$ cat src/rtl/id_ex_pkg.sv
// Shared types for the ID/EX pipeline register and its load-use hazard control.
package id_ex_pkg;

  typedef struct packed {
    logic branch;
    logic mem_read;
    logic mem_to_reg;
    logic mem_write;
    logic reg_write;
    logic alu_src;
  } ctrl_t;

  typedef enum logic {
    IDLE   = 1'b0,
    BUBBLE = 1'b1
  } hz_state_t;

  localparam ctrl_t BUBBLE_CTRL = '0;
  localparam int    CNT_W       = 2;

endpackage : id_ex_pkg

$ cat src/rtl/id_ex_if.sv
// Decode-side and execute-side bundle of the ID/EX register; master is the
// pipeline around the register, slave is the register itself.
interface id_ex_if #(
  parameter int XLEN = 32,
  parameter int REGW = 5,
  parameter int OPW  = 4
);

  logic            valid_ID;
  logic [XLEN-1:0] PC_ID, imm_ID, read_data1_ID, read_data2_ID;
  logic [REGW-1:0] rs1_ID, rs2_ID, wrin_ID;
  logic            use_rs1_ID, use_rs2_ID;
  logic [OPW-1:0]  ALUOp_ID, entrada_alu_control_ID;
  logic            Branch_ID, MemRead_ID, MemtoReg_ID, MemWrite_ID, RegWrite_ID, ALUSrc_ID;
  logic            flush, stall_ext;

  logic            valid_EX;
  logic [XLEN-1:0] PC_EX, imm_EX, read_data1_EX, read_data2_EX;
  logic [REGW-1:0] rs1_EX, rs2_EX, wrin_EX;
  logic            use_rs1_EX, use_rs2_EX;
  logic [OPW-1:0]  ALUOp_EX, entrada_alu_control_EX;
  logic            Branch_EX, MemRead_EX, MemtoReg_EX, MemWrite_EX, RegWrite_EX, ALUSrc_EX;
  logic            stall_ID;

  modport master (
    output valid_ID, PC_ID, imm_ID, read_data1_ID, read_data2_ID,
           rs1_ID, rs2_ID, wrin_ID, use_rs1_ID, use_rs2_ID,
           ALUOp_ID, entrada_alu_control_ID,
           Branch_ID, MemRead_ID, MemtoReg_ID, MemWrite_ID, RegWrite_ID, ALUSrc_ID,
           flush, stall_ext,
    input  valid_EX, PC_EX, imm_EX, read_data1_EX, read_data2_EX,
           rs1_EX, rs2_EX, wrin_EX, use_rs1_EX, use_rs2_EX,
           ALUOp_EX, entrada_alu_control_EX,
           Branch_EX, MemRead_EX, MemtoReg_EX, MemWrite_EX, RegWrite_EX, ALUSrc_EX,
           stall_ID
  );

  modport slave (
    input  valid_ID, PC_ID, imm_ID, read_data1_ID, read_data2_ID,
           rs1_ID, rs2_ID, wrin_ID, use_rs1_ID, use_rs2_ID,
           ALUOp_ID, entrada_alu_control_ID,
           Branch_ID, MemRead_ID, MemtoReg_ID, MemWrite_ID, RegWrite_ID, ALUSrc_ID,
           flush, stall_ext,
    output valid_EX, PC_EX, imm_EX, read_data1_EX, read_data2_EX,
           rs1_EX, rs2_EX, wrin_EX, use_rs1_EX, use_rs2_EX,
           ALUOp_EX, entrada_alu_control_EX,
           Branch_EX, MemRead_EX, MemtoReg_EX, MemWrite_EX, RegWrite_EX, ALUSrc_EX,
           stall_ID
  );

endinterface : id_ex_if

$ cat src/rtl/id_ex_hz_load_use.sv
// Load-use comparator: a load in EX writes a register the ID instruction reads.
module hz_load_use #(
  parameter int REGW = 5
) (
  input  logic            valid_ex,
  input  logic            mem_read_ex,
  input  logic            reg_write_ex,
  input  logic [REGW-1:0] wrin_ex,
  input  logic            valid_id,
  input  logic            use_rs1_id,
  input  logic            use_rs2_id,
  input  logic [REGW-1:0] rs1_id,
  input  logic [REGW-1:0] rs2_id,
  output logic            hazard
);

  logic producer;
  logic consumer;

  // x0 is hardwired zero, so a load targeting it never produces a dependency.
  assign producer = valid_ex & mem_read_ex & reg_write_ex & (wrin_ex != '0);
  assign consumer = (use_rs1_id & (rs1_id == wrin_ex)) | (use_rs2_id & (rs2_id == wrin_ex));
  assign hazard   = producer & valid_id & consumer;

endmodule : hz_load_use

$ cat src/rtl/id_ex_hz.sv
// ID/EX pipeline register with hold, flush, bubble insertion and a load-use
// stall sequencer that inserts LOAD_STALL bubbles (legal range 1..3).
module id_ex_hz
  import id_ex_pkg::*;
#(
  parameter int XLEN       = 32,
  parameter int REGW       = 5,
  parameter int OPW        = 4,
  parameter int LOAD_STALL = 1
) (
  input logic    CLK,
  input logic    RESET_N,
  id_ex_if.slave bus
);

  typedef struct packed {
    logic [XLEN-1:0] pc;
    logic [XLEN-1:0] imm;
    logic [XLEN-1:0] rd1;
    logic [XLEN-1:0] rd2;
    logic [REGW-1:0] rs1;
    logic [REGW-1:0] rs2;
    logic [REGW-1:0] wrin;
    logic            use_rs1;
    logic            use_rs2;
  } data_t;

  data_t           data_q, data_d, id_data;
  ctrl_t           ctrl_q, ctrl_d, id_ctrl;
  logic [OPW-1:0]  alu_op_q, alu_op_d;
  logic [OPW-1:0]  alu_ctl_q, alu_ctl_d;
  logic            valid_q, valid_d;
  hz_state_t       state_q, state_d;
  logic [CNT_W-1:0] cnt_q, cnt_d;

  logic hazard;
  logic load_en;
  logic bubble_en;
  logic stall_raw;

  assign id_data = '{
    pc:      bus.PC_ID,
    imm:     bus.imm_ID,
    rd1:     bus.read_data1_ID,
    rd2:     bus.read_data2_ID,
    rs1:     bus.rs1_ID,
    rs2:     bus.rs2_ID,
    wrin:    bus.wrin_ID,
    use_rs1: bus.use_rs1_ID,
    use_rs2: bus.use_rs2_ID
  };

  assign id_ctrl = '{
    branch:     bus.Branch_ID,
    mem_read:   bus.MemRead_ID,
    mem_to_reg: bus.MemtoReg_ID,
    mem_write:  bus.MemWrite_ID,
    reg_write:  bus.RegWrite_ID,
    alu_src:    bus.ALUSrc_ID
  };

  hz_load_use #(.REGW(REGW)) u_hz (
    .valid_ex     (valid_q),
    .mem_read_ex  (ctrl_q.mem_read),
    .reg_write_ex (ctrl_q.reg_write),
    .wrin_ex      (data_q.wrin),
    .valid_id     (bus.valid_ID),
    .use_rs1_id   (bus.use_rs1_ID),
    .use_rs2_id   (bus.use_rs2_ID),
    .rs1_id       (bus.rs1_ID),
    .rs2_id       (bus.rs2_ID),
    .hazard       (hazard)
  );

  always_comb begin
    // NOTE: every variable gets a default first so no path leaves it unassigned and infers a latch.
    state_d   = state_q;
    cnt_d     = cnt_q;
    data_d    = data_q;
    ctrl_d    = ctrl_q;
    alu_op_d  = alu_op_q;
    alu_ctl_d = alu_ctl_q;
    valid_d   = valid_q;
    load_en   = 1'b0;
    bubble_en = 1'b0;
    stall_raw = 1'b0;

    if (bus.flush) begin
      load_en   = 1'b1;
      bubble_en = 1'b1;
      state_d   = IDLE;
      cnt_d     = '0;
    end else if (bus.stall_ext) begin
      stall_raw = 1'b1;
    end else if (state_q == BUBBLE) begin
      // The producing load has already left EX, so hazard is not consulted here.
      load_en   = 1'b1;
      bubble_en = 1'b1;
      stall_raw = 1'b1;
      cnt_d     = cnt_q - 1'b1;
      if (cnt_q == CNT_W'(1)) state_d = IDLE;
    end else if (hazard) begin
      load_en   = 1'b1;
      bubble_en = 1'b1;
      stall_raw = 1'b1;
      if (LOAD_STALL > 1) begin
        state_d = BUBBLE;
        cnt_d   = CNT_W'(LOAD_STALL - 1);
      end
    end else begin
      load_en = 1'b1;
    end

    if (load_en) begin
      data_d = id_data;
      if (bubble_en || !bus.valid_ID) begin
        valid_d   = 1'b0;
        ctrl_d    = BUBBLE_CTRL;
        alu_op_d  = '0;
        alu_ctl_d = '0;
      end else begin
        valid_d   = 1'b1;
        ctrl_d    = id_ctrl;
        alu_op_d  = bus.ALUOp_ID;
        alu_ctl_d = bus.entrada_alu_control_ID;
      end
    end
  end

  always_ff @(posedge CLK or negedge RESET_N) begin
    // NOTE: sequential state uses non-blocking assignments so all flops update together.
    if (!RESET_N) begin
      data_q    <= '0;
      ctrl_q    <= BUBBLE_CTRL;
      alu_op_q  <= '0;
      alu_ctl_q <= '0;
      valid_q   <= 1'b0;
      state_q   <= IDLE;
      cnt_q     <= '0;
    end else begin
      data_q    <= data_d;
      ctrl_q    <= ctrl_d;
      alu_op_q  <= alu_op_d;
      alu_ctl_q <= alu_ctl_d;
      valid_q   <= valid_d;
      state_q   <= state_d;
      cnt_q     <= cnt_d;
    end
  end

  // Gated by reset so a pending stall_ext cannot freeze fetch while in reset.
  assign bus.stall_ID = stall_raw & RESET_N;

  assign bus.valid_EX               = valid_q;
  assign bus.PC_EX                  = data_q.pc;
  assign bus.imm_EX                 = data_q.imm;
  assign bus.read_data1_EX          = data_q.rd1;
  assign bus.read_data2_EX          = data_q.rd2;
  assign bus.rs1_EX                 = data_q.rs1;
  assign bus.rs2_EX                 = data_q.rs2;
  assign bus.wrin_EX                = data_q.wrin;
  assign bus.use_rs1_EX             = data_q.use_rs1;
  assign bus.use_rs2_EX             = data_q.use_rs2;
  assign bus.ALUOp_EX               = alu_op_q;
  assign bus.entrada_alu_control_EX = alu_ctl_q;
  assign bus.Branch_EX              = ctrl_q.branch;
  assign bus.MemRead_EX             = ctrl_q.mem_read;
  assign bus.MemtoReg_EX            = ctrl_q.mem_to_reg;
  assign bus.MemWrite_EX            = ctrl_q.mem_write;
  assign bus.RegWrite_EX            = ctrl_q.reg_write;
  assign bus.ALUSrc_EX              = ctrl_q.alu_src;

endmodule : id_ex_hz

$ cat src/flat_wrapper.sv
// flat-port wrapper written by rule: the top's interface ports become plain ports
module id_ex_hz_flat import id_ex_pkg::*;
#(
  parameter int XLEN       = 32,
  parameter int REGW       = 5,
  parameter int OPW        = 4,
  parameter int LOAD_STALL = 1
)
  (CLK, RESET_N, bus_valid_ID, bus_PC_ID, bus_imm_ID, bus_read_data1_ID, bus_read_data2_ID, bus_rs1_ID, bus_rs2_ID, bus_wrin_ID, bus_use_rs1_ID, bus_use_rs2_ID, bus_ALUOp_ID, bus_entrada_alu_control_ID, bus_Branch_ID, bus_MemRead_ID, bus_MemtoReg_ID, bus_MemWrite_ID, bus_RegWrite_ID, bus_ALUSrc_ID, bus_flush, bus_stall_ext, bus_valid_EX, bus_PC_EX, bus_imm_EX, bus_read_data1_EX, bus_read_data2_EX, bus_rs1_EX, bus_rs2_EX, bus_wrin_EX, bus_use_rs1_EX, bus_use_rs2_EX, bus_ALUOp_EX, bus_entrada_alu_control_EX, bus_Branch_EX, bus_MemRead_EX, bus_MemtoReg_EX, bus_MemWrite_EX, bus_RegWrite_EX, bus_ALUSrc_EX, bus_stall_ID);
  id_ex_if #(.XLEN(XLEN), .REGW(REGW), .OPW(OPW)) bus_i ();
  input logic CLK;
  input logic RESET_N;
  input wire logic [$bits(bus_i.valid_ID)-1:0] bus_valid_ID;
  input wire logic [$bits(bus_i.PC_ID)-1:0] bus_PC_ID;
  input wire logic [$bits(bus_i.imm_ID)-1:0] bus_imm_ID;
  input wire logic [$bits(bus_i.read_data1_ID)-1:0] bus_read_data1_ID;
  input wire logic [$bits(bus_i.read_data2_ID)-1:0] bus_read_data2_ID;
  input wire logic [$bits(bus_i.rs1_ID)-1:0] bus_rs1_ID;
  input wire logic [$bits(bus_i.rs2_ID)-1:0] bus_rs2_ID;
  input wire logic [$bits(bus_i.wrin_ID)-1:0] bus_wrin_ID;
  input wire logic [$bits(bus_i.use_rs1_ID)-1:0] bus_use_rs1_ID;
  input wire logic [$bits(bus_i.use_rs2_ID)-1:0] bus_use_rs2_ID;
  input wire logic [$bits(bus_i.ALUOp_ID)-1:0] bus_ALUOp_ID;
  input wire logic [$bits(bus_i.entrada_alu_control_ID)-1:0] bus_entrada_alu_control_ID;
  input wire logic [$bits(bus_i.Branch_ID)-1:0] bus_Branch_ID;
  input wire logic [$bits(bus_i.MemRead_ID)-1:0] bus_MemRead_ID;
  input wire logic [$bits(bus_i.MemtoReg_ID)-1:0] bus_MemtoReg_ID;
  input wire logic [$bits(bus_i.MemWrite_ID)-1:0] bus_MemWrite_ID;
  input wire logic [$bits(bus_i.RegWrite_ID)-1:0] bus_RegWrite_ID;
  input wire logic [$bits(bus_i.ALUSrc_ID)-1:0] bus_ALUSrc_ID;
  input wire logic [$bits(bus_i.flush)-1:0] bus_flush;
  input wire logic [$bits(bus_i.stall_ext)-1:0] bus_stall_ext;
  output wire logic [$bits(bus_i.valid_EX)-1:0] bus_valid_EX;
  output wire logic [$bits(bus_i.PC_EX)-1:0] bus_PC_EX;
  output wire logic [$bits(bus_i.imm_EX)-1:0] bus_imm_EX;
  output wire logic [$bits(bus_i.read_data1_EX)-1:0] bus_read_data1_EX;
  output wire logic [$bits(bus_i.read_data2_EX)-1:0] bus_read_data2_EX;
  output wire logic [$bits(bus_i.rs1_EX)-1:0] bus_rs1_EX;
  output wire logic [$bits(bus_i.rs2_EX)-1:0] bus_rs2_EX;
  output wire logic [$bits(bus_i.wrin_EX)-1:0] bus_wrin_EX;
  output wire logic [$bits(bus_i.use_rs1_EX)-1:0] bus_use_rs1_EX;
  output wire logic [$bits(bus_i.use_rs2_EX)-1:0] bus_use_rs2_EX;
  output wire logic [$bits(bus_i.ALUOp_EX)-1:0] bus_ALUOp_EX;
  output wire logic [$bits(bus_i.entrada_alu_control_EX)-1:0] bus_entrada_alu_control_EX;
  output wire logic [$bits(bus_i.Branch_EX)-1:0] bus_Branch_EX;
  output wire logic [$bits(bus_i.MemRead_EX)-1:0] bus_MemRead_EX;
  output wire logic [$bits(bus_i.MemtoReg_EX)-1:0] bus_MemtoReg_EX;
  output wire logic [$bits(bus_i.MemWrite_EX)-1:0] bus_MemWrite_EX;
  output wire logic [$bits(bus_i.RegWrite_EX)-1:0] bus_RegWrite_EX;
  output wire logic [$bits(bus_i.ALUSrc_EX)-1:0] bus_ALUSrc_EX;
  output wire logic [$bits(bus_i.stall_ID)-1:0] bus_stall_ID;
  assign bus_i.valid_ID = bus_valid_ID;
  assign bus_i.PC_ID = bus_PC_ID;
  assign bus_i.imm_ID = bus_imm_ID;
  assign bus_i.read_data1_ID = bus_read_data1_ID;
  assign bus_i.read_data2_ID = bus_read_data2_ID;
  assign bus_i.rs1_ID = bus_rs1_ID;
  assign bus_i.rs2_ID = bus_rs2_ID;
  assign bus_i.wrin_ID = bus_wrin_ID;
  assign bus_i.use_rs1_ID = bus_use_rs1_ID;
  assign bus_i.use_rs2_ID = bus_use_rs2_ID;
  assign bus_i.ALUOp_ID = bus_ALUOp_ID;
  assign bus_i.entrada_alu_control_ID = bus_entrada_alu_control_ID;
  assign bus_i.Branch_ID = bus_Branch_ID;
  assign bus_i.MemRead_ID = bus_MemRead_ID;
  assign bus_i.MemtoReg_ID = bus_MemtoReg_ID;
  assign bus_i.MemWrite_ID = bus_MemWrite_ID;
  assign bus_i.RegWrite_ID = bus_RegWrite_ID;
  assign bus_i.ALUSrc_ID = bus_ALUSrc_ID;
  assign bus_i.flush = bus_flush;
  assign bus_i.stall_ext = bus_stall_ext;
  assign bus_valid_EX = bus_i.valid_EX;
  assign bus_PC_EX = bus_i.PC_EX;
  assign bus_imm_EX = bus_i.imm_EX;
  assign bus_read_data1_EX = bus_i.read_data1_EX;
  assign bus_read_data2_EX = bus_i.read_data2_EX;
  assign bus_rs1_EX = bus_i.rs1_EX;
  assign bus_rs2_EX = bus_i.rs2_EX;
  assign bus_wrin_EX = bus_i.wrin_EX;
  assign bus_use_rs1_EX = bus_i.use_rs1_EX;
  assign bus_use_rs2_EX = bus_i.use_rs2_EX;
  assign bus_ALUOp_EX = bus_i.ALUOp_EX;
  assign bus_entrada_alu_control_EX = bus_i.entrada_alu_control_EX;
  assign bus_Branch_EX = bus_i.Branch_EX;
  assign bus_MemRead_EX = bus_i.MemRead_EX;
  assign bus_MemtoReg_EX = bus_i.MemtoReg_EX;
  assign bus_MemWrite_EX = bus_i.MemWrite_EX;
  assign bus_RegWrite_EX = bus_i.RegWrite_EX;
  assign bus_ALUSrc_EX = bus_i.ALUSrc_EX;
  assign bus_stall_ID = bus_i.stall_ID;
  id_ex_hz #(.XLEN(XLEN), .REGW(REGW), .OPW(OPW), .LOAD_STALL(LOAD_STALL)) u_core (.CLK(CLK), .RESET_N(RESET_N), .bus(bus_i));
endmodule
$ cat config.mk
export PLATFORM = ihp-sg13g2
export DESIGN_NAME = id_ex_hz_flat
export DESIGN_NICKNAME = d
export VERILOG_FILES = /design/src/rtl/id_ex_pkg.sv /design/src/rtl/id_ex_if.sv /design/src/rtl/id_ex_hz_load_use.sv /design/src/rtl/id_ex_hz.sv /design/src/flat_wrapper.sv
export SDC_FILE = /design/constraint.sdc
export NUM_CORES = 1
export LEC_CHECK = 0
export BUFFER_PORTS_ARGS = -buffer_cell sg13g2_buf_4
export CAP_MARGIN = 20
export CELL_PAD_IN_SITES_DETAIL_PLACEMENT = 1
export CELL_PAD_IN_SITES_GLOBAL_PLACEMENT = 1
export CORE_AREA = 20 20 215 179
export CTS_CLUSTER_SIZE = 6
export DETAILED_ROUTE_END_ITERATION = 8
export DIE_AREA = 0 0 235 199
export PLACE_DENSITY = 0.81
export SLEW_MARGIN = 25
export SYNTH_ARGS = -nofsm -noshare
export SYNTH_HDL_FRONTEND = slang
export SYNTH_HIERARCHICAL = 1
export SYNTH_SLANG_ARGS = --single-unit
$ cat constraint.sdc
create_clock -name CLK -period 1.74 [get_ports CLK]
set_input_delay 0.087 -clock CLK [delete_from_list [all_inputs] [get_ports CLK]]
set_output_delay 0.087 -clock CLK [all_outputs]
set_load 0.02 [all_outputs]
After elaboration in Yosys (flattened, before gate mapping)
Cells that the tools add are included.
- add/subtract/negate cells: 1
- equal/unequal tests: 4
- mux-type cells: 19
- bitwise operators: 9
- reductions and logical operators: 5
- operators with widths (operator ; number):
    1-bit 2-to-1 mux ; 13
    5-bit == test ; 2
    1-bit bitwise AND ; 8
    4-bit 2-to-1 mux ; 2
    2-bit 2-to-1 mux ; 3
    6-bit 2-to-1 mux ; 1
    5-bit nonzero test ; 1
    2-bit by 1-bit == test with 1-bit output, second input constant ; 1
    2-bit inequality test, second input constant ; 1
    2-bit AND reduction ; 1
    2-bit nonzero test ; 1
    2-bit by 1-bit subtractor with 2-bit output, second input constant ; 1
    1-bit zero test ; 1
    1-bit logical OR ; 1
    1-bit bitwise OR ; 1
- register bits: 163
- input port bits: 164
- output and inout bits: 161
- word-level logic and storage cells: 58

Logic depth before layout (Yosys ltp)
Gate-level depths: netlist of run 1.
- word-level depth: 11
- gate-level depth with buffers: 9
- mapped depth without buffers: 7

Hierarchy
Netlist of run 1, hierarchy kept.
- modules (own cells, without submodules) (module ; instances ; cells each ; area an instance (um^2)):
    id_ex_hz ; 1 ; 372 ; 11412.6
    hz_load_use ; 1 ; 18 ; 226.8

Worst setup path before layout of run 1
OpenSTA, ideal clock, no wires.
- path kind: flip-flop to flip-flop
- from: register u_core.data_q, in the netlist u_core/bus.wrin_EX[3]
- to: register u_core.alu_op_q[0], in the netlist u_core/bus.ALUOp_EX[0]
- setup time: 119 ps
- arrival time: 1174 ps
- slack: 447 ps
- stages on the path, launching flop included: 10
- cell sequence: dfrbpq_1 -> xor2_1 -> nor4_1 -> nand3_1 -> a221oi_1 -> nor3_1 -> and2_1 -> buf_2 -> buf_8 -> a21o_1
- cells in the longest elaborated chain, start to end: 10
- ends and longest elaborated chain (element ; RTL line ; text):
    from (decl) ; id_ex_hz.sv:28 ; data_t data_q, data_d, id_data;
    from (signal assigned) ; id_ex_hz.sv:141 ; data_q <= data_d;
    5-bit == test / 5-bit nonzero test (equally long branches) ; id_ex_hz_load_use.sv:22, id_ex_hz_load_use.sv:21 ;
    1-bit bitwise AND (on tied branches) ; id_ex_hz_load_use.sv:22, id_ex_hz_load_use.sv:21 ;
    1-bit bitwise OR / 1-bit bitwise AND (equally long branches) ; id_ex_hz_load_use.sv:22, id_ex_hz_load_use.sv:23 ;
    1-bit bitwise AND * ; id_ex_hz_load_use.sv:23 ; assign hazard = producer & valid_id & consumer;
    via u_core.hazard ; id_ex_hz.sv:36 ; logic hazard;
    1-bit 2-to-1 mux * ; id_ex_hz.sv:102 ; end else if (hazard) begin
    1-bit 2-to-1 mux * ; id_ex_hz.sv:95 ; end else if (state_q == BUBBLE) begin
    1-bit 2-to-1 mux * ; id_ex_hz.sv:93 ; end else if (bus.stall_ext) begin
    1-bit 2-to-1 mux * ; id_ex_hz.sv:88 ; if (bus.flush) begin
    1-bit logical OR * ; id_ex_hz.sv:116 ; if (bubble_en || !bus.valid_ID) begin
    4-bit 2-to-1 mux * ; id_ex_hz.sv:116 ;
    to (signal assigned) ; id_ex_hz.sv:143 ; alu_op_q <= alu_op_d;
    to (decl) ; id_ex_hz.sv:30 ; logic [OPW-1:0] alu_op_q, alu_op_d;
Mark *: on every way through the listed nets, which the timed path passes. The rest lies on a longest branch.
A chain may end at the register's enable or synchronous reset.

Worst setup path after layout of run 1
- from: register u_core.data_q, in the netlist u_core/bus.wrin_EX[2]
- to: output bus_stall_ID
- cells in the longest elaborated chain, start to end: 9
- ends and longest elaborated chain (element ; RTL line ; text):
    5-bit == test / 5-bit nonzero test (equally long branches) ; id_ex_hz_load_use.sv:22, id_ex_hz_load_use.sv:21 ;
    1-bit bitwise AND (on tied branches) ; id_ex_hz_load_use.sv:22, id_ex_hz_load_use.sv:21 ;
    1-bit bitwise OR / 1-bit bitwise AND (equally long branches) ; id_ex_hz_load_use.sv:22, id_ex_hz_load_use.sv:23 ;
    1-bit bitwise AND * ; id_ex_hz_load_use.sv:23 ;
    via u_core.hazard ; id_ex_hz.sv:36 ;
    1-bit 2-to-1 mux * ; id_ex_hz.sv:102 ;
    1-bit 2-to-1 mux * ; id_ex_hz.sv:95 ;
    1-bit 2-to-1 mux * ; id_ex_hz.sv:93 ;
    1-bit 2-to-1 mux * ; id_ex_hz.sv:88 ;
    1-bit bitwise AND * ; id_ex_hz.sv:152 ; assign bus.stall_ID = stall_raw & RESET_N;
    to (decl) ; flat_wrapper.sv:51 ; output wire logic [$bits(bus_i.stall_ID)-1:0] bus_stall_ID;
Marks and branches as above.

==> results.cfg, run 1 <==
[status]
status = complete, but fails checks
violations = max-fanout violations

[timing]
hold_viol_final = 0
clock.fmax_mhz = 621
fin_tns_setup_ps = 0
maxSlewHeadroom_pct = 88.5
drv_slew = 0
worst_pin_slew_ps = 289
fin_crit_ps = 1610
rsz0062_at_grt = false
finalSetupViolations = 0
min_period_over_period_pct = 92.5
fin_skew_ps = 5.15
fanout_violations = 1

[clock_network]
tritoncts = built
cts.path.max_buffers = 3
cts.sinks = 163
clk_latency_ps = 370
cts_root_buffer = buf_8
cts_max_level = 5
cts_inserted_buffers = 49
cts_setup_buffers = 0
clk_pin_slew_ps = 30

[synthesis]
yosys_warnings = 5
seq_area_frac_synth_pct = 68.6
ys.flop_type = dfrbpq_1
yosys-top-cells-area = dfrbpq_1 (69%), mux2_1 (23%), a21o_1 (1.6%)
synth_area_leader_cell = dfrbpq_1
synth_commonest_cells = dfrbpq_1 (163), mux2_1 (145), a21o_1 (15), and2_1 (15), buf_4 (10)
netlist_area_mm2 = 0.0116
syn_inst = 390
synth.distinct_cells = 23
synth-seq-cells = 163
avgSynthCellArea_um2 = 29.8
syn_nets = 554
synth.top_cell.area_share_pct = 68.6
yosysMostFrequentCell = dfrbpq_1

[drt]
num_vias = 5472
drtIter0Drc = 269
wl_per_cell_um = 43.4
final_antenna_net_count = 0
first_pass_iters = 4
routed_via_density = 5.65
route.detailed.drc = 0
wl_um = 42000

[power_and_ir_drop]
vdd_ir_drop_max_mv = 11.3
clkPwrFrac_pct = 37.0
seq_power_share_pct = 50.0
p_int_mw = 8.88
power_leakage_nw = 746
p_sw_share_pct = 18.6
combPwrFrac_pct = 13.0
power_switching_mw = 2.02
powerDensity_mw_per_mm2 = 529

[critical_path]
ff2ff_setup_slack_ps = 190
r2r_cells = 8
reg2reg_from = u_core/bus.wrin_EX[2]
path_cells = xor2_1, nor4_1, nand3_1, a221oi_1, nor3_1, nor3_1, buf_4
path_depth = 7
endpoint_kind = output pin
slowest_stage = dfrbpq_1
worst-setup-path-type = register to output pin
crit_path_frequent_cell = nor3_1
start_kind = register
arrival_ps = 1520
cp_top_family = simple AND/OR/NAND/NOR gates
crit_start = u_core/bus.wrin_EX[2]
cp.required_ps = 1650
crit_path_max_incr_delay_ps = 230
worstReg2RegEnd = u_core/bus.ALUOp_EX[1]
critPathCapture = bus_stall_ID
worst-path-buf-inv = 1
cp_max_fo = 5

[die]
initial_utilization_pct = 38.6
die_w_um = 235
n_tap_cell = 0
die-area_mm2 = 0.0468
fp.coreArea_mm2 = 0.0301
die_h_um = 199
ios = 325
num_rows = 41

[grt]
antenna_found_initial = 0
groute.usage.overall_pct = 11.8
grt_max_degree = 17
grt_pass1_vias = 6302
grt.overflow.total = 0
grt_first_pass_wirelength_um = 59500

[place]
io_buffers = 324
place.gp.congestion = 0.606
dp_hpwl_um = 26400

[finish]
num-fill-cells = 1556
final_nets = 1131
syn_to_final_growth_pct = 77.1
drive_above_1_share_pct = 39.4
final_util_pct = 68.4
num_antenna_cells = 0

[min_path]
hp-class = primary input to asynchronous set/reset pin

[job]
maxCapViolCount = 0
-- metrics by stage --
step | std cells | setup WS [ps] | power, mW | hold slack [ps] | cell area [um^2]
after floorplan | 390 | 447 | 5.86 | 140 | 11600
after global placement | 755 | 250 | 6.55 | 244 | 16500
after detailed placement | 755 | 172 | 6.58 | 252 | 16500
after CTS | 968 | 71.2 | 10.8 | 87.2 | 20600
after global routing | 968 | 7.01 | 11.2 | 104 | 20600
final | 968 | 130 | 10.9 | 103 | 20600
-- cell usage in the layout, fill, tap and decap left out --
cell / n
nor4_1: 3
nor2b_1: 2
mux2_1: 145
xnor2_1: 3
inv_1: 5
buf_4: 325
and2_1: 15
o21ai_1: 1
or3_1: 1
nand2b_1: 3
dfrbpq_1: 163
nand3_1: 2
a221oi_1: 1
xor2_1: 8
nor2_1: 1
buf_2: 6
a21oi_1: 2
buf_8: 33
nor3_1: 2
dlygate4sd3_1: 161
nor2b_2: 1
buf_1: 53
a21o_1: 15
buf_16: 16
nand4_1: 1
-- worst reg2reg max path: cells and delay by family (launching register included) --
kind | cells | stage delay [ps]
xor+xnor | 1 | 130
flops | 1 | 230
compound gates | 2 | 330
buf+inv | 1 | 180
simple gates | 4 | 540
-- layout make-up --
cell class                      instances  area [um^2]  area share (%)
Clock inverter                          3         16.3          0.0792
Sequential cell                       163         7990            38.7
Multi-Input combinational cell        206         3320            16.1
Inverter                                2         10.9          0.0528
Clock buffer                           49         1500            7.29
Timing Repair Buffer                  545         7790            37.8
-- power by group through the flow --
stage	logic, mW	registers [mW]	clock network (mW)
finish	1.42	5.44	4.04
global route	1.49	5.46	4.23
CTS	1.38	5.43	4.00
detailed placement	1.13	5.45	0
global placement	1.11	5.44	0
floorplan	0.278	5.59	0
-- state kept, by name, summed over array words and instances, names as in the netlist, 4 cells and up --
name,cells
u_core/bus.wrin_EX,5
u_core/bus.rs1_EX,5
u_core/bus.ALUOp_EX,4
u_core/bus.read_data1_EX,32
u_core/bus.read_data2_EX,32
u_core/bus.entrada_alu_control_EX,4
u_core/bus.imm_EX,32
u_core/bus.PC_EX,32
u_core/bus.rs2_EX,5
-- worst min path at each step --
stage / startpoint / end / slack (ps) / cells after the start
CTS: RESET_N / u_core/bus.read_data2_EX[12] / 90 / 2
finish: RESET_N / u_core/bus.read_data2_EX[12] / 100 / 2
detailed placement: bus_flush / u_core/cnt_q[1] / 250 / 2
global route: RESET_N / u_core/bus.MemtoReg_EX / 100 / 2
global placement: bus_flush / u_core/cnt_q[0] / 240 / 2
floorplan: bus_flush / u_core/cnt_q[1] / 140 / 1
-- routing by layer --
layer	wire [um]	track usage, %	vias up
Metal2	23400	30.8	2735
Metal3	18000	17.8	56
Metal4	616	0.0851	0
Metal5	0	0	-
Metal1	-	-	2681
-- timing repair --
action	in CTS	in global routing
resized for setup	0	0
setup endpoints to repair	0	1
hold buffers	161	0
endpoints found under the hold margin	162	0
-- kinds of logic after synthesis --
logic type | count (synthesis) | synth area share (%)
AOI/OAI and AO/OA | 19 | 2.00
DFF | 163 | 68.6
muxes | 145 | 22.6
xor gates and xnor gates | 11 | 1.37
buffers and inverters | 21 | 2.90
and+or+nand+nor | 31 | 2.53
Note: power is estimated with default switching activity, not from simulation.
==> run 2: changes to the inputs <==
--- a/config.mk
+++ b/config.mk
@@ -14,6 +14,7 @@
 export DETAILED_ROUTE_END_ITERATION = 8
 export DIE_AREA = 0 0 235 199
 export PLACE_DENSITY = 0.81
+export SETUP_SLACK_MARGIN = 0.4
 export SLEW_MARGIN = 25
 export SYNTH_ARGS = -nofsm -noshare
 export SYNTH_HDL_FRONTEND = slang
==> run 2 against run 1 <==
The run still ends with max-fanout violations unresolved. Die area stayed put. Final area is 0.98% higher. Fmax is 0.87% higher. Utilization is 0.67 points higher. Critical path depth stayed put. Critical path type unchanged. Largest cell class unchanged. Highest routed layer unchanged.
==> results.cfg, run 2 (synthesized netlist as in run 1, its figures left out) <==
[drt]
route.detailed.drc = 0
final_antenna_net_count = 0
first_pass_iters = 4
drtIter0Drc = 195
wl_metal4_um = 309
wl_metal2_um = 23200
num_vias = 5585
wl_um = 41700
routed_via_density = 5.68
wl_metal3_um = 18200
dr.max_layer_used = Metal4
wl_per_cell_um = 42.4

[power_and_ir_drop]
vdd_ir_drop_max_mv = 10.8
power_leakage_nw = 735
powerDensity_mw_per_mm2 = 524

[clock_network]
cts_inserted_buffers = 49
cts_root_buffer = buf_8
cts_max_level = 5
clk_latency_ps = 370
cts.path.max_buffers = 3
clk_pin_slew_ps = 30
tritoncts = built
cts.sinks = 163

[finish]
num_antenna_cells = 0
final_nets = 1146
num-fill-cells = 1561
syn_to_final_growth_pct = 78.9
drive_above_1_share_pct = 40.2
layout_common_cells = buf_4 (324), dlygate4sd3_1 (161), dfrbpq_1 (158)
final_common_cell = buf_4
layout.cell_area.non_filler_mm2 = 0.0208

[critical_path]
endpoint_kind = output pin
cp_max_fo = 3
start_kind = register
reg2reg_from = u_core/bus.wrin_EX[3]
ff2ff_setup_slack_ps = 230
r2r_cells = 10
crit_start = u_core/bus.wrin_EX[3]
arrival_ps = 1510
cp.required_ps = 1650
critPathCapture = bus_stall_ID
worst-setup-path-type = register to output pin
worstReg2RegEnd = u_core/bus.ALUOp_EX[0]

[timing]
clock.fmax_mhz = 627
fin_skew_ps = 4.15
worst_pin_slew_ps = 274
timing.hold.ws_ps = 105
maxSlewHeadroom_pct = 89.1
rsz0062_at_grt = true
drv_slew = 0
hold_viol_final = 0
finalSetupViolations = 0
fin_tns_setup_ps = 0
min_period_over_period_pct = 91.7
finalWorstSetupSlack_ps = 144
fin_crit_ps = 1600
fanout_violations = 1

[grt]
grt.overflow.total = 0
grt_pass1_vias = 6368
grt_max_degree = 17
groute.usage.overall_pct = 11.7
grt_first_pass_wirelength_um = 59000
antenna_found_initial = 0

[place]
io_buffers = 324
dpl_cell_area_mm2 = 0.0165
pre_cts_slack_ps = 172
place.gp.congestion = 0.606
dp_hpwl_um = 26400

[min_path]
hp-class = primary input to asynchronous set/reset pin

[die]
die-area_mm2 = 0.0468
die_w_um = 235
num_rows = 41
initial_utilization_pct = 38.6
n_tap_cell = 0
fp.coreArea_mm2 = 0.0301
die_h_um = 199
ios = 325

[status]
status = complete, but fails checks
violations = max-fanout violations

[job]
maxCapViolCount = 0
## run 2: layout make-up
class	count	area, um^2	area share (%)
clock buffer	49	1500	7.22
clock inverter	3	16.3	0.0784
inverter	2	10.9	0.0523
multi-input combinational	206	3350	16.1
sequential	163	7990	38.4
timing repair buffer	560	7940	38.1
## run 2: worst min path at each step
stage,cells after the start,from,slack (ps),to
after floorplan,1,bus_flush,140,u_core/cnt_q[1]
after global placement,2,bus_flush,240,u_core/cnt_q[0]
after detailed placement,2,bus_flush,250,u_core/cnt_q[1]
after CTS,2,RESET_N,90,u_core/bus.read_data2_EX[12]
after global routing,2,RESET_N,110,u_core/bus.read_data2_EX[2]
final,2,RESET_N,110,u_core/bus.read_data2_EX[12]
## run 2: timing repair
action	in CTS	in global routing
hold buffers	161	0
resized for setup	10	7
endpoints found under the setup margin	16	25
gates cloned	0	0
pin swaps	9	19
setup buffers	9	6
endpoints found under the hold margin	162	0
## run 2: routing by layer
metal,global-route usage (%),up-vias
Metal4,0,0
Metal2,30.2,2815
Metal3,17.8,63
Metal5,0,-
Metal1,-,2707
## run 2: where the power goes
part           total (mW)  internal (mW)  switching, mW
registers            5.44           5.30          0.137
logic                1.44          0.857          0.586
clock network        4.04           2.73           1.30
## run 2: metrics by stage
step                      std cells  power [mW]  utilization [%]
after floorplan                 390        5.86                -
after global placement          755        6.55             54.7
after detailed placement        755        6.58             54.7
after CTS                       977        10.8             68.8
after global routing            983        11.2             69.1
final                           983        10.9             69.1
## run 2: worst max-delay path, cell delays in order, from the launching register on
cell	delay, ps
dfrbpq_2	190
xor2_1	120
nor4_2	160
nand3_1	140
a221oi_1	220
nor3_2	90
nor3_2	110
buf_8	110
==> run 3: changes to the inputs <==
--- a/config.mk
+++ b/config.mk
@@ -9,11 +9,12 @@
 export CAP_MARGIN = 20
 export CELL_PAD_IN_SITES_DETAIL_PLACEMENT = 1
 export CELL_PAD_IN_SITES_GLOBAL_PLACEMENT = 1
-export CORE_AREA = 20 20 215 179
+export CORE_AREA = 20 20 242 201
+export CTS_BUF_LIST = sg13g2_buf_16
 export CTS_CLUSTER_SIZE = 6
 export DETAILED_ROUTE_END_ITERATION = 8
-export DIE_AREA = 0 0 235 199
-export PLACE_DENSITY = 0.81
+export DIE_AREA = 0 0 262 221
+export PLACE_DENSITY = 0.65
 export SETUP_SLACK_MARGIN = 0.4
 export SLEW_MARGIN = 25
 export SYNTH_ARGS = -nofsm -noshare
==> run 3 against run 2 <==
The flow still finishes with violations (max-fanout violations). Clock-buffer cell count unchanged. Fmax is 7.3% higher. Die area rose by 24%. Total power rose by 14%. Highest routed layer unchanged.
==> results.cfg, run 3 (synthesized netlist as in run 1, its figures left out) <==
[drt]
wl_um = 38400
route.detailed.drc = 0
drtIter0Drc = 166
first_pass_iters = 4
wl_per_cell_um = 39.3
routed_via_density = 5.41
final_antenna_net_count = 0
num_vias = 5294

[die]
num_rows = 47
n_tap_cell = 0
die-area_mm2 = 0.0579
die_h_um = 221
ios = 325
die_w_um = 262
fp.coreArea_mm2 = 0.0394
initial_utilization_pct = 29.5

[finish]
num-fill-cells = 2209
multi_input_area_mm2 = 0.00335
final_common_cell = buf_4
final_nets = 1141
area.sequential_mm2 = 0.00799
drive_above_1_share_pct = 40.4
num_antenna_cells = 0
syn_to_final_growth_pct = 84.9
layout_common_cells = buf_4 (326), dlygate4sd3_1 (160), dfrbpq_1 (158)

[critical_path]
start_kind = register
arrival_ps = 1400
path_cells = xor2_1, nor4_2, nand3_1, a221oi_1, nor3_2, nor3_2, buf_4
r2r_cells = 9
slowest_stage = a221oi_1
worst-path-buf-inv = 1
worst-setup-path-type = register to output pin
cp_top_family = simple AND/OR/NAND/NOR gates
path_depth = 7
cp.required_ps = 1650
crit_path_max_incr_delay_ps = 230
crit_path_frequent_cell = nor3_2
cp_max_fo = 3
endpoint_kind = output pin
crit_start = u_core/bus.wrin_EX[3]
critPathCapture = bus_stall_ID
worstReg2RegEnd = u_core/bus.MemtoReg_EX
ff2ff_setup_slack_ps = 340
reg2reg_from = u_core/bus.wrin_EX[3]

[timing]
finalWorstSetupSlack_ps = 253
fin_skew_ps = 3.29
hold_viol_final = 0
min_period_over_period_pct = 85.5
fin_crit_ps = 1490
fanout_violations = 1
drv_slew = 0
finalSetupViolations = 0
maxSlewHeadroom_pct = 89.2
worst_pin_slew_ps = 271
clock.fmax_mhz = 672
fin_tns_setup_ps = 0
rsz0062_at_grt = true

[power_and_ir_drop]
vdd_ir_drop_max_mv = 9.95
power_leakage_nw = 1310
powerDensity_mw_per_mm2 = 577

[clock_network]
tritoncts = built
cts.sinks = 163
clk_latency_ps = 280
cts_max_level = 5
cts_inserted_buffers = 49
clk_pin_slew_ps = 20
cts.path.max_buffers = 3
cts_root_buffer = buf_16

[status]
status = complete, but fails checks
violations = max-fanout violations

[grt]
antenna_found_initial = 0
grt_max_degree = 17
use_metal2_pct = 23.8
grt_pass1_vias = 6154
grt_first_pass_wirelength_um = 55100
metal4_usage_pct = 0
grt.overflow.total = 0
groute.usage.overall_pct = 8.72
top_usage_layer = Metal2
grt_use_metal3_pct = 12.4

[job]
maxCapViolCount = 0

[min_path]
whs_path_depth = 3
hp-class = primary input to register

[place]
dp_hpwl_um = 27800
io_buffers = 324
pre_cts_slack_ps = 125
place.gp.congestion = 0.585
[run 3: cell count changes in the layout (fill, tap and decap cells not counted), sizes merged]
cell	change
buf	-4
dlygate4sd3	-1
[run 3: repair_timing]
| item | CTS | global route |
|---|---|---|
| setup buffers | 7 | 2 |
| setup endpoints to repair | 16 | 24 |
| pin swaps | 20 | 6 |
| resized for setup | 14 | 1 |
| endpoints found under the hold margin | 161 | 0 |
| hold buffers | 160 | 0 |
[run 3: final cells by class]
class,instances,area share (%)
clock inverters,3,0.0759
repair buffers,555,36.8
flip-flops and latches,163,37.2
inverters,2,0.0506
multi-input cells,206,15.6
clock buffers,49,10.3
[run 3: worst min-delay path: stages]
cell and delay, ps:
buf_4 70, nor2_1 60, a21oi_1 60
[run 3: worst min-delay path by stage]
stage / start / to
2_1_floorplan: bus_flush / u_core/cnt_q[1]
3_3_place_gp: bus_flush / u_core/cnt_q[0]
3_5_place_dp: bus_flush / u_core/cnt_q[1]
4_1_cts: bus_stall_ext / u_core/state_q
5_1_grt: RESET_N / u_core/bus.read_data2_EX[3]
6_report: bus_stall_ext / u_core/state_q
[run 3: layer usage]
metal | wire, um | vias to the layer above | share of wire (%)
Metal3 | 15300 | 43 | 40
Metal2 | 22800 | 2555 | 59
Metal5 | 0 | - | 0
Metal1 | - | 2696 | -
Metal4 | 297 | 0 | 0.77
[run 3: where the power goes]
| part | total, mW | internal [mW] | switching, mW |
|---|---|---|---|
| Combinational | 1.41 | 0.856 | 0.556 |
| Clock | 5.58 | 4.08 | 1.49 |
| Sequential | 5.43 | 5.31 | 0.121 |
| Total | 12.4 | 10.2 | 2.17 |
[run 3: stage by stage]
stage               total power [mW]  hold WS [ps]  util, %  instance area, um^2  instances
floorplan                       5.86           140        -                11600        390
global placement                6.57           243     41.9                16500        757
detailed placement              6.60           250     41.9                16500        757
CTS                             12.4          2.47     54.6                21500        976
global route                    12.7          7.29     54.6                21500        978
finish                          12.4          32.0     54.6                21500        978
